The PDK used here is ASAP7 with modified .lib files: the timing, capacitance and power values were changed, while the .lef, .gds and wire RC files are unchanged. All results below are for the modified .lib, and differ from what the original PDK gives.

File: config.mk
export PLATFORM = asap7
export DESIGN_NAME = seg_scan_ctrl
export DESIGN_NICKNAME = d
export VERILOG_FILES = /design/src/rtl/seg_pkg.sv /design/src/rtl/seg_hex_decoder.sv /design/src/rtl/seg_scan_ctrl.sv
export SDC_FILE = /design/constraint.sdc
export NUM_CORES = 1
export LEC_CHECK = 0
export ABC_AREA = 1
export BUFFER_PORTS_ARGS = -buffer_cell BUFx2_ASAP7_75t_R
export CORE_MARGIN = 1
export CORE_UTILIZATION = 65
export CORNER = WC
export CTS_BUF_LIST = BUFx8_ASAP7_75t_R
export DETAILED_ROUTE_END_ITERATION = 6
export GPL_TIMING_DRIVEN = 1
export HOLD_SLACK_MARGIN = 3.0
export PLACE_DENSITY = 0.88
export SLEW_MARGIN = 20
export SYNTH_ARGS = -nofsm -noshare
export SYNTH_HDL_FRONTEND = slang
export SYNTH_SLANG_ARGS = --single-unit
export WC_NLDM_LIB_FILES = /design/modified/asap7sc7p5t_AO_RVT_SS_nldm_211120.lib /design/modified/asap7sc7p5t_INVBUF_RVT_SS_nldm_220122.lib /design/modified/asap7sc7p5t_OA_RVT_SS_nldm_211120.lib /design/modified/asap7sc7p5t_SIMPLE_RVT_SS_nldm_211120.lib /design/modified/asap7sc7p5t_SEQ_RVT_SS_nldm_220123.lib
File: constraint.sdc
# times in ps, capacitances in fF
create_clock -name clk -period 1430 [get_ports clk]
set_input_delay 143 -clock clk [delete_from_list [all_inputs] [get_ports clk]]
set_output_delay 143 -clock clk [all_outputs]
set_load 3 [all_outputs]
File: src/rtl/seg_pkg.sv
// Shared constants, display-word layout and hex-to-segment table for the
// seven-segment scan controller.
package seg_pkg;

  localparam int unsigned NUM_DIGITS = 4;

  localparam int unsigned VAL_LSB = 0;
  localparam int unsigned EN_LSB  = 16;
  localparam int unsigned DP_LSB  = 20;
  localparam int unsigned RAW_BIT = 24;
  localparam int unsigned WORD_W  = RAW_BIT + 1;

  localparam logic [7:0] SEG_OFF = 8'hFF;
  localparam logic [3:0] AN_OFF  = 4'hF;

  // Active-low {g,f,e,d,c,b,a} for hex digits 0..F.
  localparam logic [6:0] HEX_SEG [16] = '{
    7'h40, 7'h79, 7'h24, 7'h30, 7'h19, 7'h12, 7'h02, 7'h78,
    7'h00, 7'h10, 7'h08, 7'h03, 7'h46, 7'h21, 7'h06, 7'h0E
  };

  typedef enum logic {
    MODE_DECODED = 1'b0,
    MODE_RAW     = 1'b1
  } disp_mode_e;

  // Bit layout matches wr_data[24:0].
  typedef struct packed {
    logic        raw;
    logic [3:0]  dp;
    logic [3:0]  en;
    logic [15:0] val;
  } disp_word_t;

endpackage

File: src/rtl/seg_hex_decoder.sv
// Combinational 4-bit hex to active-low 7-segment lookup.
module seg_hex_decoder
  import seg_pkg::*;
(
  input  logic [3:0] nibble_i,
  output logic [6:0] seg_n_o
);

  always_comb begin
    seg_n_o = HEX_SEG[nibble_i];
  end

endmodule

File: src/rtl/seg_scan_ctrl.sv
// 4-digit seven-segment scan controller with frame-aligned double buffering.
// Optional build macro: LEADING_ZERO_BLANK_EN (dark leading-zero digits).
module seg_scan_ctrl
  import seg_pkg::*;
#(
  parameter int unsigned SCAN_DIV     = 100000,
  parameter int unsigned BLANK_CYCLES = 16
) (
  input  logic        clk,
  input  logic        reset,
  input  logic        wr_en,
  input  logic [31:0] wr_data,
  input  logic [3:0]  raw_an,
  input  logic [7:0]  raw_bcd,
  output logic [3:0]  an_o,
  output logic [7:0]  seg_o,
  output logic        frame_tick
);

  localparam int unsigned CNT_W = $clog2(SCAN_DIV);

  logic [CNT_W-1:0] div_cnt_q, div_cnt_d;
  logic [1:0]       digit_q, digit_d;
  disp_word_t       shadow_q, shadow_d;
  disp_word_t       active_q, active_d;
  logic             pending_q, pending_d;
  logic [3:0]       an_q, an_d;
  logic [7:0]       seg_q, seg_d;
  logic             tick_q, tick_d;

  disp_word_t       wr_word;
  disp_mode_e       mode;
  logic             slot_end;
  logic             frame_end;
  logic [3:0]       nibble;
  logic [6:0]       hex_seg_n;
  logic [3:0]       lz_dark;
  logic             digit_dark;
  logic             unused_wr_bits;

  assign wr_word        = disp_word_t'(wr_data[WORD_W-1:0]);
  assign unused_wr_bits = ^wr_data[31:WORD_W];
  assign mode           = disp_mode_e'(active_q.raw);
  assign slot_end       = (div_cnt_q == CNT_W'(SCAN_DIV - 1));
  assign frame_end      = slot_end && (digit_q == 2'd3);
  assign nibble         = active_q.val[{digit_q, 2'b00} +: 4];

  seg_hex_decoder u_hex (
    .nibble_i (nibble),
    .seg_n_o  (hex_seg_n)
  );

  always_comb begin
    div_cnt_d = slot_end ? '0 : div_cnt_q + 1'b1;
    digit_d   = slot_end ? digit_q + 2'd1 : digit_q;
  end

  // A write landing on the boundary cycle goes straight to the active word so
  // it is not held back a whole frame.
  always_comb begin
    shadow_d  = shadow_q;
    active_d  = active_q;
    pending_d = pending_q;
    if (wr_en) begin
      shadow_d  = wr_word;
      pending_d = 1'b1;
    end
    if (frame_end) begin
      if (wr_en) begin
        active_d = wr_word;
      end else if (pending_q) begin
        active_d = shadow_q;
      end
      pending_d = 1'b0;
    end
  end

  always_comb begin
    lz_dark = '0;
`ifdef LEADING_ZERO_BLANK_EN
    for (int unsigned i = 1; i < NUM_DIGITS; i++) begin
      lz_dark[i] = ((active_q.val >> (4 * i)) == 16'h0000);
    end
`endif
  end

  always_comb begin
    digit_dark = (div_cnt_q < CNT_W'(BLANK_CYCLES))
              || !active_q.en[digit_q]
              || lz_dark[digit_q];
  end

  always_comb begin
    an_d   = AN_OFF;
    seg_d  = SEG_OFF;
    tick_d = frame_end;
    if (mode == MODE_RAW) begin
      an_d  = raw_an;
      seg_d = raw_bcd;
    end else if (!digit_dark) begin
      an_d  = ~(4'b0001 << digit_q);
      seg_d = {~active_q.dp[digit_q], hex_seg_n};
    end
  end

  always_ff @(posedge clk or posedge reset) begin
    if (reset) begin
      div_cnt_q <= '0;
      digit_q   <= '0;
      shadow_q  <= '0;
      active_q  <= '0;
      pending_q <= 1'b0;
      an_q      <= AN_OFF;
      seg_q     <= SEG_OFF;
      tick_q    <= 1'b0;
    end else begin
      div_cnt_q <= div_cnt_d;
      digit_q   <= digit_d;
      shadow_q  <= shadow_d;
      active_q  <= active_d;
      pending_q <= pending_d;
      an_q      <= an_d;
      seg_q     <= seg_d;
      tick_q    <= tick_d;
    end
  end

  assign an_o       = an_q;
  assign seg_o      = seg_q;
  assign frame_tick = tick_q;

endmodule

File: asap7_excerpts/config.mk
# Some lines of asap7/config.mk
# A value set with ?= is a default, which the design's own settings replace.
export DONT_USE_CELLS          = *x1p*_ASAP7* *xp*_ASAP7*
export DONT_USE_CELLS          += SDF* ICG*
export IO_PLACER_H             ?= M4
export IO_PLACER_V             ?= M5
export PLACE_DENSITY ?= 0.60
export MIN_ROUTING_LAYER       ?= M2
export MIN_CLK_ROUTING_LAYER   ?= M4
export MAX_ROUTING_LAYER       ?= M7
File: asap7_excerpts/tech.lef
# Some lines of asap7/lef/asap7_tech_1x_201209.lef
LAYER M1
  TYPE ROUTING ;
  DIRECTION VERTICAL ;
  PITCH 0.036 ;
  WIDTH 0.018 ;
END M1
LAYER M2
  TYPE ROUTING ;
  DIRECTION HORIZONTAL ;
  WIDTH 0.018 ;
  PITCH 0.045 0.036 ;
END M2
LAYER M3
  TYPE ROUTING ;
  DIRECTION VERTICAL ;
  PITCH 0.036 ;
  WIDTH 0.018 ;
END M3
LAYER M4
  TYPE ROUTING ;
  DIRECTION HORIZONTAL ;
  PITCH 0.048 ;
  WIDTH 0.024 ;
END M4
LAYER M5
  TYPE ROUTING ;
  DIRECTION VERTICAL ;
  PITCH 0.048 ;
  WIDTH 0.024 ;
END M5
LAYER M6
  TYPE ROUTING ;
  DIRECTION HORIZONTAL ;
  PITCH 0.064 ;
  WIDTH 0.032 ;
END M6
LAYER M7
  TYPE ROUTING ;
  DIRECTION VERTICAL ;
  PITCH 0.064 ;
  WIDTH 0.032 ;
  TYPE ROUTING ;
  DIRECTION VERTICAL ;
END M7
# Some lines of asap7/lef/asap7sc7p5t_28_R_1x_220121a.lef
SITE asap7sc7p5t
  CLASS CORE ;
  SIZE 0.054 BY 0.270 ;
END asap7sc7p5t
File: asap7_excerpts/setRC.tcl
# Some lines of asap7/setRC.tcl
# Resistance in kohm and capacitance in fF, per um of wire. Final timing uses extracted values instead.
set_layer_rc -layer M2 -resistance 4.62311E-02 -capacitance 1.84542E-01
set_layer_rc -layer M3 -resistance 3.63251E-02 -capacitance 1.53955E-01
set_layer_rc -layer M4 -resistance 2.03083E-02 -capacitance 1.89434E-01
set_layer_rc -layer M5 -resistance 1.93005E-02 -capacitance 1.71593E-01
set_layer_rc -layer M6 -resistance 1.18619E-02 -capacitance 1.76146E-01
set_layer_rc -layer M7 -resistance 1.25311E-02 -capacitance 1.47030E-01
set_wire_rc -signal -resistance 3.23151E-02 -capacitance 1.73323E-01
set_wire_rc -clock -resistance 5.13971E-02 -capacitance 1.44549E-01
File: asap7_excerpts/modified/cells.lib
/* modified .lib: these are not the original PDK's values */
/* Excerpt of the modified library that the flow read. It holds, for a selection of cell families,
   the type with the most instances after synthesis (run 1). Some cells of the worst setup path
   after synthesis (run 1) are included. Some of that path's arcs have their delay table, with only
   the index points near the path's slews and loads. The other tables are samples, cut to their
   first index points. Units and nominal conditions, the same in each file, are given once.
   Everything else is left out. */
/* /design/modified/asap7sc7p5t_AO_RVT_SS_nldm_211120.lib (modified) */
library (asap7sc7p5t_AO_RVT_SS_nldm_211120) {
  delay_model : table_lookup;
  capacitive_load_unit (1,ff);
  leakage_power_unit : "1pW";
  time_unit : "1ps";
  voltage_unit : "1V";
  nom_voltage : 0.63;
  lu_table_template (delay_template_7x7_x1) {
    variable_1 : input_net_transition;
    variable_2 : total_output_net_capacitance;
  }
  cell (AO21x1_ASAP7_75t_R) {
    area : 0.08748;
    leakage_power () {
      value : 3127.32;
    }
    pin (Y) {
      direction : output;
      function : "(A1 * A2) + (B)";
      timing () {
        related_pin : "A1";
        timing_sense : positive_unate;
        timing_type : combinational;
        cell_rise (delay_template_7x7_x1) {
          index_1 ("5, 10");
          index_2 ("0.72, 1.44, 2.88");
          values ( \
            "48.8155, 59.2031, 78.3411", \
            "51.3135, 61.7073, 80.8426" \
          );
        }
      }
    }
    pin (A1) {
      direction : input;
      capacitance : 0.478491;
    }
    pin (A2) {
      direction : input;
      capacitance : 0.491274;
    }
    pin (B) {
      direction : input;
      capacitance : 0.492101;
    }
  }
}
/* /design/modified/asap7sc7p5t_INVBUF_RVT_SS_nldm_220122.lib (modified) */
library (asap7sc7p5t_INVBUF_RVT_SS_nldm_211120) {
  lu_table_template (delay_template_7x7_x1) {
    variable_1 : input_net_transition;
    variable_2 : total_output_net_capacitance;
  }
  power_lut_template (power_template_7x7_x1) {
    variable_1 : input_transition_time;
    variable_2 : total_output_net_capacitance;
  }
  cell (BUFx2_ASAP7_75t_R) {
    area : 0.0729;
    leakage_power () {
      value : 1961.34;
    }
    pin (Y) {
      direction : output;
      function : "A";
      timing () {
        related_pin : "A";
        timing_sense : positive_unate;
        timing_type : combinational;
        cell_rise (delay_template_7x7_x1) {
          index_1 ("40, 80");
          index_2 ("2.88, 5.76, 11.52");
          values ( \
            "47.0354, 57.8753, 78.7143", \
            "58.6169, 69.5988, 90.5847" \
          );
        }
      }
    }
    pin (A) {
      direction : input;
      capacitance : 0.55715;
    }
  }
  cell (INVx1_ASAP7_75t_R) {
    area : 0.04374;
    leakage_power () {
      value : 1110.24;
    }
    pin (Y) {
      direction : output;
      function : "!A";
      internal_power () {
        related_pin : "A";
        rise_power (power_template_7x7_x1) {
          index_1 ("5, 10");
          index_2 ("0.72, 1.44");
          values ( \
            "0.101631, 0.1032", \
            "0.0987259, 0.100962" \
          );
        }
      }
    }
    pin (A) {
      direction : input;
      capacitance : 0.451437;
    }
  }
  cell (INVx4_ASAP7_75t_R) {
    area : 0.08748;
    pin (Y) {
      direction : output;
      function : "!A";
      timing () {
        related_pin : "A";
        timing_sense : negative_unate;
        timing_type : combinational;
        cell_rise (delay_template_7x7_x1) {
          index_1 ("20, 40, 80, 160");
          index_2 ("2.88, 5.76, 11.52");
          values ( \
            "17.9967, 24.1587, 35.6994", \
            "23.8259, 32.3125, 45.0357", \
            "31.4344, 43.3448, 61.0473", \
            "41.102, 57.3269, 82.0917" \
          );
        }
      }
    }
    pin (A) {
      direction : input;
      capacitance : 1.69333;
    }
  }
}
/* /design/modified/asap7sc7p5t_OA_RVT_SS_nldm_211120.lib (modified) */
library (asap7sc7p5t_OA_RVT_SS_nldm_211120) {
  lu_table_template (delay_template_7x7_x1) {
    variable_1 : input_net_transition;
    variable_2 : total_output_net_capacitance;
  }
  cell (OA21x2_ASAP7_75t_R) {
    area : 0.10206;
    leakage_power () {
      value : 4966.4;
    }
    pin (Y) {
      direction : output;
      function : "(A1 * B) + (A2 * B)";
      timing () {
        related_pin : "A1";
        timing_sense : positive_unate;
        timing_type : combinational;
        cell_rise (delay_template_7x7_x1) {
          index_1 ("5, 10");
          index_2 ("1.44, 2.88");
          values ( \
            "52.2413, 62.2791", \
            "54.8901, 64.9418" \
          );
        }
      }
    }
    pin (A1) {
      direction : input;
      capacitance : 0.482225;
    }
    pin (A2) {
      direction : input;
      capacitance : 0.510349;
    }
    pin (B) {
      direction : input;
      capacitance : 0.499712;
    }
  }
}
/* /design/modified/asap7sc7p5t_SIMPLE_RVT_SS_nldm_211120.lib (modified) */
library (asap7sc7p5t_SIMPLE_RVT_SS_nldm_211120) {
  lu_table_template (delay_template_7x7_x1) {
    variable_1 : input_net_transition;
    variable_2 : total_output_net_capacitance;
  }
  power_lut_template (power_template_7x7_x1) {
    variable_1 : input_transition_time;
    variable_2 : total_output_net_capacitance;
  }
  cell (AND3x1_ASAP7_75t_R) {
    area : 0.08748;
    leakage_power () {
      value : 2744.2;
    }
    pin (Y) {
      direction : output;
      function : "(A * B * C)";
      timing () {
        related_pin : "B";
        timing_sense : positive_unate;
        timing_type : combinational;
        cell_fall (delay_template_7x7_x1) {
          index_1 ("20, 40, 80, 160");
          index_2 ("0.72, 1.44");
          values ( \
            "38.1724, 43.9182", \
            "47.0767, 52.9784", \
            "58.9286, 65.1012", \
            "74.0401, 80.7957" \
          );
        }
      }
    }
    pin (A) {
      direction : input;
      capacitance : 0.455394;
    }
    pin (B) {
      direction : input;
      capacitance : 0.42424;
    }
    pin (C) {
      direction : input;
      capacitance : 0.423585;
    }
  }
  cell (NAND2x1_ASAP7_75t_R) {
    area : 0.08748;
    leakage_power () {
      value : 1540.05;
    }
    pin (Y) {
      direction : output;
      function : "(!A) + (!B)";
      timing () {
        related_pin : "A";
        timing_sense : negative_unate;
        timing_type : combinational;
        cell_rise (delay_template_7x7_x1) {
          index_1 ("80, 160");
          index_2 ("1.44, 2.88");
          values ( \
            "74.8338, 95.7496", \
            "101.832, 130.273" \
          );
        }
      }
    }
    pin (A) {
      direction : input;
      capacitance : 1.04514;
    }
    pin (B) {
      direction : input;
      capacitance : 1.04462;
    }
  }
  cell (NOR2x1_ASAP7_75t_R) {
    area : 0.08748;
    leakage_power () {
      value : 1812.39;
    }
    pin (Y) {
      direction : output;
      function : "(!A * !B)";
      internal_power () {
        related_pin : "B";
        rise_power (power_template_7x7_x1) {
          index_1 ("5, 10, 20");
          index_2 ("0.72, 1.44");
          values ( \
            "0.275757, 0.27977", \
            "0.268363, 0.273178", \
            "0.262399, 0.266315" \
          );
        }
      }
    }
    pin (A) {
      direction : input;
      capacitance : 0.723958;
    }
    pin (B) {
      direction : input;
      capacitance : 0.735854;
    }
  }
  cell (NOR3x1_ASAP7_75t_R) {
    area : 0.16038;
    pin (Y) {
      direction : output;
      function : "(!A * !B * !C)";
      timing () {
        related_pin : "A";
        timing_sense : negative_unate;
        timing_type : combinational;
        cell_fall (delay_template_7x7_x1) {
          index_1 ("80, 160");
          index_2 ("0.72, 1.44, 2.88");
          values ( \
            "35.7282, 43.8002, 56.4009", \
            "49.658, 60.3231, 77.8758" \
          );
        }
      }
    }
    pin (A) {
      direction : input;
      capacitance : 0.952221;
    }
    pin (B) {
      direction : input;
      capacitance : 0.923037;
    }
    pin (C) {
      direction : input;
      capacitance : 0.888295;
    }
  }
  cell (OR3x1_ASAP7_75t_R) {
    area : 0.08748;
    leakage_power () {
      value : 1622.35;
    }
    pin (Y) {
      direction : output;
      function : "(A) + (B) + (C)";
      timing () {
        related_pin : "A";
        timing_sense : positive_unate;
        timing_type : combinational;
        cell_rise (delay_template_7x7_x1) {
          index_1 ("5, 10");
          index_2 ("0.72, 1.44");
          values ( \
            "20.9834, 26.2992", \
            "22.8856, 28.2276" \
          );
        }
      }
    }
    pin (A) {
      direction : input;
      capacitance : 0.510736;
    }
    pin (B) {
      direction : input;
      capacitance : 0.47514;
    }
    pin (C) {
      direction : input;
      capacitance : 0.475624;
    }
  }
  cell (TIEHIx1_ASAP7_75t_R) {
    area : 0.04374;
    leakage_power () {
      value : 2.07648;
    }
    pin (H) {
      direction : output;
      function : "1";
    }
  }
  cell (XOR2x2_ASAP7_75t_R) {
    area : 0.16038;
    leakage_power () {
      value : 3818.17;
    }
    pin (Y) {
      direction : output;
      function : "(A * !B) + (!A * B)";
      timing () {
        related_pin : "A";
        timing_sense : positive_unate;
        timing_type : combinational;
        when : "!B";
        cell_rise (delay_template_7x7_x1) {
          index_1 ("5, 10");
          index_2 ("1.44, 2.88");
          values ( \
            "53.4544, 63.3346", \
            "55.8114, 65.6705" \
          );
        }
      }
    }
    pin (A) {
      direction : input;
      capacitance : 0.982816;
    }
    pin (B) {
      direction : input;
      capacitance : 1.04534;
    }
  }
}
/* /design/modified/asap7sc7p5t_SEQ_RVT_SS_nldm_220123.lib (modified) */
library (asap7sc7p5t_SEQ_RVT_SS_nldm_220123) {
  lu_table_template (delay_template_7x7) {
    variable_1 : input_net_transition;
    variable_2 : total_output_net_capacitance;
  }
  power_lut_template (passive_power_template_7x1) {
    variable_1 : input_transition_time;
  }
  cell (DFFASRHQNx1_ASAP7_75t_R) {
    area : 0.37908;
    leakage_power () {
      value : 4244.65;
    }
    pin (QN) {
      direction : output;
      function : "IQN";
      timing () {
        related_pin : "CLK";
        timing_sense : non_unate;
        timing_type : rising_edge;
        cell_fall (delay_template_7x7) {
          index_1 ("5, 10, 20");
          index_2 ("2.88, 5.76, 11.52");
          values ( \
            "209.866, 251.377, 317.362", \
            "213.615, 255.098, 321.156", \
            "221.055, 262.556, 328.573" \
          );
        }
      }
    }
    pin (CLK) {
      direction : input;
      capacitance : 0.338506;
      internal_power () {
        when : "(!D * !RESETN * !SETN * !QN)";
        rise_power (passive_power_template_7x1) {
          index_1 ("5, 10");
          values ( \
            "0.176182, 0.174878" \
          );
        }
      }
    }
    pin (D) {
      direction : input;
      capacitance : 0.411693;
    }
    pin (RESETN) {
      direction : input;
      capacitance : 0.54914;
    }
    pin (SETN) {
      direction : input;
      capacitance : 0.8006;
    }
    ff (IQN,IQNN) {
      clear : "!SETN";
      clocked_on : "CLK";
      next_state : "!D";
      preset : "!RESETN";
    }
  }
}
(results with the modified .lib)
Use of the excerpt's cells after synthesis (run 1)
instances and area
  library cell      count  total area (sq um)
  NOR2x1            161    14.084
  DFFASRHQNx1       83     31.464
  INVx1             70     3.062
  NOR3x1            40     6.415
  BUFx2             36     2.624
  AO21x1            26     2.274
  AND3x1            10     0.875
  XOR2x2            7      1.123
  NAND2x1           6      0.525
  OA21x2            4      0.408
  OR3x1             4      0.350
  INVx4             2      0.175
  TIEHIx1           1      0.044
  other types (14)  69     8.996
  total             519    72.419

Cell delays on the worst setup path before layout (run 1)
OpenSTA, ideal clock, no wires.

launch
  path kind = register to register
  clock arrival at the launching flip-flop = 0.0 ps

arcs
  library cell  pins       edge in and out  input slew (ps)  load (fF)  arc delay (ps)
  DFFASRHQNx1   CLK -> QN  rise -> fall     0.0              3.25       211.5
  NAND2x1       A -> Y     fall -> rise     128.5            2.20       104.7
  NOR2x1        B -> Y     rise -> fall     118.8            0.42       34.1
  AND3x1        B -> Y     fall -> fall     50.3             0.86       51.3
  INVx2         A -> Y     fall -> rise     21.3             2.66       23.6
  NOR3x2        A -> Y     rise -> fall     29.6             2.43       26.9
  INVx4         A -> Y     fall -> rise     45.3             7.36       37.5
  BUFx2         A -> Y     rise -> rise     46.0             9.52       73.3
  NOR3x1        A -> Y     rise -> fall     81.6             1.39       43.6
  NOR2x2        A -> Y     fall -> rise     45.3             0.41       21.3

end of the path
  data arrival time = 627.8 ps
  required time = 1356.5 ps
  path slack = 728.7 ps

(results with the modified .lib)
==> results of run 1 <==
-- cell type report --
| class | count | area [um2] |
|---|---|---|
| inverters | 81 | 3.849 |
| well taps | 76 | 2.216 |
| fillers | 481 | 25.82 |
| flip-flops and latches | 83 | 31.46 |
| clock buffers | 10 | 1.750 |
| repair buffers | 59 | 4.330 |
| clock inverters | 6 | 0.7727 |
| tie cells | 83 | 3.630 |
| multi-input cells | 314 | 33.65 |
-- flip-flops by register name (all words and copies together) (netlist names) --
signal and flops:
frame_tick 1, active_q 24, seg_o 8, pending_q 1, shadow_q 25, mode 1
digit_q 2, div_cnt_q 17, an_o 4
-- through the flow --
step / total power [mW] / util / std cells / hold slack, ps
6_report: 0.09752 / 0.7598 / 712 / 39.47
5_1_grt: 0.1008 / 0.7598 / 712 / 38.84
4_1_cts: 0.09787 / 0.7598 / 712 / 40.67
3_5_place_dp: 0.05731 / 0.7363 / 696 / 149.6
3_3_place_gp: 0.05698 / 0.7348 / 694 / 149.6
2_1_floorplan: 0.05529 / - / 601 / 138.2
-- kinds of logic (layout without fill, tap and decap cells) --
kind of cell | count (synthesis) | in the layout | synth area share
AO/OA/AOI/OAI | 37 | 37 | 0.05114
XOR/XNOR | 9 | 9 | 0.01993
buffers and inverters | 121 | 156 | 0.1003
flip-flops | 83 | 83 | 0.4345
other | 1 | 83 | 0.0006040
AND/OR/NAND/NOR | 268 | 268 | 0.3936
-- metal layers --
metal  part of all wire  vias up  global-route usage  wire length [um]
M1                    -     1686                   -                 -
M2                 0.38     2256              0.1929               402
M3                 0.51      221              0.1800               538
M4                0.083       32             0.02515                88
M5                0.031        0             0.03181                33
M6                    0        0                   0                 0
M7                    0        -                   0                 0
-- synthesized netlist by cell type --
master       number
NOR2x1          161
AND4x1            3
INVx2             5
NOR2x2           31
OAI22x1           3
INVx1            70
AOI22x1           4
NAND2x1           6
OA21x2            4
NAND2x2           1
NOR3x1           40
XNOR2x2           2
BUFx12f           2
OR3x2             1
AO21x1           26
OR3x1             4
AND3x1           10
XOR2x2            7
NOR3x2            1
AND2x2            9
BUFx2            36
TIEHIx1           1
OR4x1             1
BUFx6f            2
INVx3             4
INVx4             2
DFFASRHQNx1      83
-- final timing paths --
path	from	end	slack, ps
setup / recovery	div_cnt_q[8]$_DFF_PP0_	active_q[14]$_DFFE_PP0P_	601
hold / removal	reset	div_cnt_q[8]$_DFF_PP0_	39
hold reg to reg	div_cnt_q[0]$_DFF_PP0_	div_cnt_q[0]$_DFF_PP0_	183
max in group asynchronous	reset	active_q[11]$_DFFE_PP0P_	1171
min in group clk	raw_bcd[5]	seg_o[5]$_DFF_PP1_	65
setup reg to reg	div_cnt_q[8]$_DFF_PP0_	active_q[14]$_DFFE_PP0P_	601
-- power breakdown --
group          internal, mW  leakage, nW  total [mW]  switching (mW)
clock network        0.0235         49.0      0.0409          0.0174
logic               0.00844          730      0.0186         0.00942
registers            0.0365          207      0.0380         0.00134
total                0.0684          985      0.0975          0.0282
-- critical path, cell delays in order (launching register included) --
cell and delay [ps]:
DFFASRHQNx1 239, NAND2x1 116, NOR2x1 37, AND3x1 54, INVx2 26, NOR3x2 30
INVx4 79, NOR2x2 142, NOR2x1 53, NOR2x2 28
==> run_results.csv, run 1 <==
group,metric,value,unit
status,status,"complete, no violations",
yosys,yosysWarnings,1,
die,rows,38,
global_routing,gr-total-overflow,0,
detailed_routing,via_per_inst,5.892,
yosys,synth_area_leaders,"DFFASRHQNx1 43%, NOR2x1 19%, NOR3x1 8.9%",
worst_setup_path,crit_fanout,26,
timing,finalClockSkew,5.117,ps
detailed_routing,drc_errors,0,
die,dieArea,157.6,um2
timing,setup_viol,0,
die,floorplan.initialDensity,0.6738,
detailed_routing,wl_per_cell,1.492,um
yosys,synth_cell_types,27,
clock_tree,clock_path_buffers,2,
power,ir_drop,0.7230,mV
die,io_pins,60,
timing,max-slew-margin-rel,0.2585,
clock_tree,clk_latency,89,ps
place,place_congestion,0.5332,
worst_setup_path,cp.required,1504,ps
global_routing,grt_pass1_wl,1853,um
timing,hold_viol_final,0,
timing,fmax,1206,MHz
detailed_routing,antenna_left,0,
place,post_dp_cell_area,79.14,um2
timing,min_period,829.2,ps
layout,nets,678,
worst_setup_path,crit_type,"register to register",
place,io_buffers,52,
power,pwr_density_cell,1194,mW/mm2
global_routing,grt_pass1_vias,4206,
layout,final_cell_mix,"161 x NOR2x1, 83 x DFFASRHQNx1, 83 x TIEHIx1",
timing,period_share,0.5799,
yosys,yosysTopAreaCell,"DFFASRHQNx1",
clock_tree,cts_hold_buf,0,
layout,drive_above_1_share,0.2248,
yosys,syn_avg_cell_area,0.1395,um2
place,dp_hpwl,796.2,um
detailed_routing,drt-initial-drc-count,98,
clock_tree,cts_resized,0,
clock_tree,path_clk_slew,26,ps
detailed_routing,dr_total_vias,4195,
yosys,synth_area,72.42,um2
clock_tree,clkSinkCount,83,
die,die_y,12.56,um
yosys,synth_seq_area_share,0.4345,
layout,antenna-diode-count,0,
yosys,synth.top_cell.area_share,0.4345,
job,maxCapViolations,0,
layout,final_cell_area,81.66,um2
timing,slew_viol_final,0,
power,p_leak,985.3,nW
worst_setup_path,cp_data_arrival_time,903,ps
min_path,hp-class,"primary input to asynchronous set/reset pin",
layout,syn2layout_area_growth,12.76,%
global_routing,track_usage,0.08751,
yosys,synthCells,519,
clock_tree,cts_buffers,9,
die,die_x,12.56,um
detailed_routing,drt_pass1_iterations,4,
die,core,107.5,um2
clock_tree,root_buffer,"BUFx8",
worst_setup_path,reg2reg_depth,9,
worst_setup_path,cp-end-kind,"register",
timing,setup_slack,600.8,ps
timing,rsz0062_at_grt,"false",
clock_tree,cts_tree,"done",
timing,worstMarginPinSlew,237.3,ps
clock_tree,htreeDepth,3,
global_routing,grt_start_max_net_pins,56,
yosys,ys_ff_latch,83,
layout,final_common_cell,"NOR2x1",
timing,setup_tns,0,ps
worst_setup_path,crit_path_start_kind,"register",
place,dp_slack,608.1,ps
clock_tree,postCtsSetupBuffers,0,
detailed_routing,drt_wl_total,1062,um
No activity file was read; power rests on OpenSTA's default activity.
==> run 2: changes to the inputs <==
- ABC_AREA: 1 -> 0
- CORE_UTILIZATION: 65 -> 54
- PLACE_DENSITY: 0.88 -> 0.8
- clock period: 1430 -> 690 ps (I/O delays scaled with it)
(results with the modified .lib)
==> run 2 against run 1 <==
  * The flow now finishes with violations (negative setup slack)
  * Clock skew rose by 0.20 ps
  * Clock power rose by 94%
  * Sequential power rose by 120%
  * Setup slack got worse by 660 ps
  * Routed wire length fell by 0.28%
  * Critical path depth fell by 1
  * Hold slack got worse by 22 ps
  * Global-route usage fell by 0.20 points
  * Largest cell class is now flip-flops and latches
  * Largest power group is now registers
==> run_results.csv, run 2 <==
group,metric,value,unit
status,status,"complete, but fails checks",
status,violations,"negative setup slack",
place,io_buffers,52,
power,ir_drop,1.293,mV
die,rows,37,
worst_setup_path,reg2reg_depth,8,
timing,rsz0062_at_grt,"true",
min_path,hold_path_end,"seg_o[2]$_DFF_PP1_",
min_path,hold_depth,2,
layout,layout.cells.non_filler,628,
detailed_routing,wl_per_cell,1.686,um
detailed_routing,dr_total_vias,3939,
die,die_y,12.25,um
timing,setup_viol,39,
yosys,synth_area_leaders,"DFFASRHQNx1 55%, OA21x2 6.1%, NAND2x1 5.5%",
worst_setup_path,cp.required,718,ps
yosys,yosysTopAreaCell,"DFFASRHQNx1",
layout,largest_reg_flops,25,
die,dieArea,150.1,um2
clock_tree,clk_latency,90,ps
yosys,yosysWarnings,1,
detailed_routing,wl_m4,115,um
yosys,synthCells,355,
timing,setup_slack,-62.89,ps
timing,min_period,752.9,ps
power,pwr_density_cell,2594,mW/mm2
worst_setup_path,cp_data_arrival_time,781,ps
detailed_routing,drt_wl_total,1059,um
detailed_routing,dr_wl_m3,541,um
layout,antenna-diode-count,0,
layout,nets,596,
layout,top_regs,"shadow_q: 25 flops, active_q: 24 flops, div_cnt_q: 17 flops",
job,maxCapViolations,0,
die,floorplan.initialDensity,0.5568,
worst_setup_path,cp-end-kind,"register",
layout,final_cell_mix,"95 x BUFx2, 83 x DFFASRHQNx1, 83 x TIEHIx1",
detailed_routing,wl_m2,360,um
yosys,synth_most_common_cell,"DFFASRHQNx1",
clock_tree,cts_buffers,9,
place,post_dp_cell_area,68.60,um2
yosys,synth.top_cell.area_share,0.5542,
die,io_pins,60,
layout,drive_above_1_share,0.4224,
power,p_comb_frac,0.160,
timing,slew_viol_final,0,
detailed_routing,drc_errors,0,
power,p_seq_frac,0.427,
yosys,synth_seq_area_share,0.5542,
detailed_routing,antenna_left,0,
place,dp_cells,590,
global_routing,track_usage,0.08554,
power,p_leak,1013,nW
power,p_int,0.1376,mW
yosys,ys_ff_latch,83,
place,dp_hpwl,717.5,um
min_path,hp-class,"primary input to register",
die,die_x,12.25,um
timing,max-slew-margin-rel,0.4577,
detailed_routing,drt_pass1_iterations,3,
power,p_sw_frac,0.2767,
yosys,synthArstFlopShare,1.000,
yosys,syn_avg_cell_area,0.1599,um2
clock_tree,root_buffer,"BUFx8",
layout,final_common_cell,"BUFx2",
global_routing,grt_pass1_vias,3769,
worst_setup_path,crit_path_start_kind,"register",
layout,syn2layout_area_growth,30.15,%
worst_setup_path,ff2ff_setup_slack,-63,ps
place,dp_slack,-72.15,ps
layout,fill_cells,490,
timing,setup_tns,-1701,ps
yosys,synthFlopType,"DFFASRHQNx1",
timing,period_share,1.091,
global_routing,grt_pass1_wl,1676,um
timing,finalClockSkew,5.318,ps
die,core,102.0,um2
detailed_routing,via_per_inst,6.272,
place,place_congestion,0.5364,
layout,max_flop_register,"shadow_q",
timing,hold_viol_final,0,
yosys,synthTopCellsByCount,"83 x DFFASRHQNx1, 36 x NAND2x1, 34 x OA21x2, 31 x AO21x1, 31 x NOR2x1",
clock_tree,htreeDepth,3,
global_routing,grt_start_max_net_pins,44,
power,switchingPower,0.05305,mW
detailed_routing,drt-initial-drc-count,115,
worst_setup_path,crit_type,"register to register",
clock_tree,clock_path_buffers,2,
worst_setup_path,r2r_end,"active_q[11]$_DFFE_PP0P_",
worst_setup_path,crit_fanout,6,
clock_tree,clkSinkCount,83,
timing,worstMarginPinSlew,173.5,ps
global_routing,gr-total-overflow,0,
yosys,synth_cell_types,26,
yosys,synth_area,56.78,um2
timing,hold_ws,17.77,ps
worst_setup_path,rr_startpoint,"div_cnt_q[4]$_DFF_PP0_",
layout,final_cell_area,73.89,um2
min_path,hp-start,"raw_bcd[2]",
clock_tree,cts_tree,"done",
power,p_clk_frac,0.413,
clock_tree,path_clk_slew,26,ps
timing,fmax,1328,MHz
==> run 2: how the worst max path moves through the flow <==
stage	to	slack, ps	cells after the start	start
floorplan	seg_o[0]$_DFF_PP1_	-129	7	digit_q[0]$_DFFE_PP0P_
global placement	seg_o[5]$_DFF_PP1_	-67	7	digit_q[0]$_DFFE_PP0P_
CTS	seg_o[3]$_DFF_PP1_	-57	9	digit_q[0]$_DFFE_PP0P_
finish	active_q[11]$_DFFE_PP0P_	-63	8	div_cnt_q[4]$_DFF_PP0_
global route	active_q[6]$_DFFE_PP0P_	-80	8	div_cnt_q[4]$_DFF_PP0_
detailed placement	seg_o[5]$_DFF_PP1_	-72	7	digit_q[0]$_DFFE_PP0P_
==> run 2: routing by layer <==
metal / up-vias / track usage / part of all wire
M2: 2160 / 0.1834 / 0.34
M1: 1496 / - / -
M5: 0 / 0.03289 / 0.039
M7: - / 0 / 0
M3: 242 / 0.1733 / 0.51
M4: 41 / 0.03128 / 0.11
M6: 0 / 0 / 0
==> run 2: layout make-up <==
cell class                      count  area [um2]  share of cell area
Multi-Input combinational cell    227       23.23              0.3143
Sequential cell                    83       31.46              0.4258
Tap cell                           74       2.158             0.02920
Clock inverter                      7      0.5540            0.007498
Tie cell                           83       3.630             0.04913
Inverter                           26       1.210             0.01638
Timing Repair Buffer              119       10.07              0.1363
Clock buffer                        9       1.575             0.02131
==> run 2: kinds of logic after synthesis <==
family | count (synthesis) | synth area share
xor+xnor | 12 | 0.03390
other cells | 1 | 0.0007704
fa+ha+maj | 1 | 0.002311
compound gates | 93 | 0.1726
buf+inv | 44 | 0.04443
flops | 83 | 0.5542
simple gates | 121 | 0.1918
==> run 2: critical path, stage by stage, from the launching register on <==
cell and delay [ps]:
DFFASRHQNx1 213, OR5x1 102, BUFx3 42, OR4x1 73, AOI211x1 54, BUFx3 65
BUFx2 42, BUFx3 39, AO21x1 61
==> run 2: power groups by stage <==
| stage | sequential (mW) | combinational (mW) | clock [mW] |
|---|---|---|---|
| floorplan | 0.0831 | 0.0213 | 0 |
| global placement | 0.0833 | 0.0290 | 0 |
| detailed placement | 0.0834 | 0.0294 | 0 |
| CTS | 0.0818 | 0.0300 | 0.0799 |
| global route | 0.0821 | 0.0325 | 0.0831 |
| finish | 0.0818 | 0.0307 | 0.0792 |
==> run 2: per-stage QoR <==
stage / util / total power, mW
after CTS: 0.7040 / 0.1917
after global placement: 0.6728 / 0.1123
after global routing: 0.7247 / 0.1977
after detailed placement: 0.6728 / 0.1128
final: 0.7247 / 0.1917
after floorplan: - / 0.1044
==> run 2: what timing repair did <==
item	CTS	global route
hold buffers	1	1
pin swaps	13	16
setup buffers	7	7
setup endpoints to repair	38	36
endpoints found under the hold margin	30	1
cloned	2	4
resized for setup	10	22
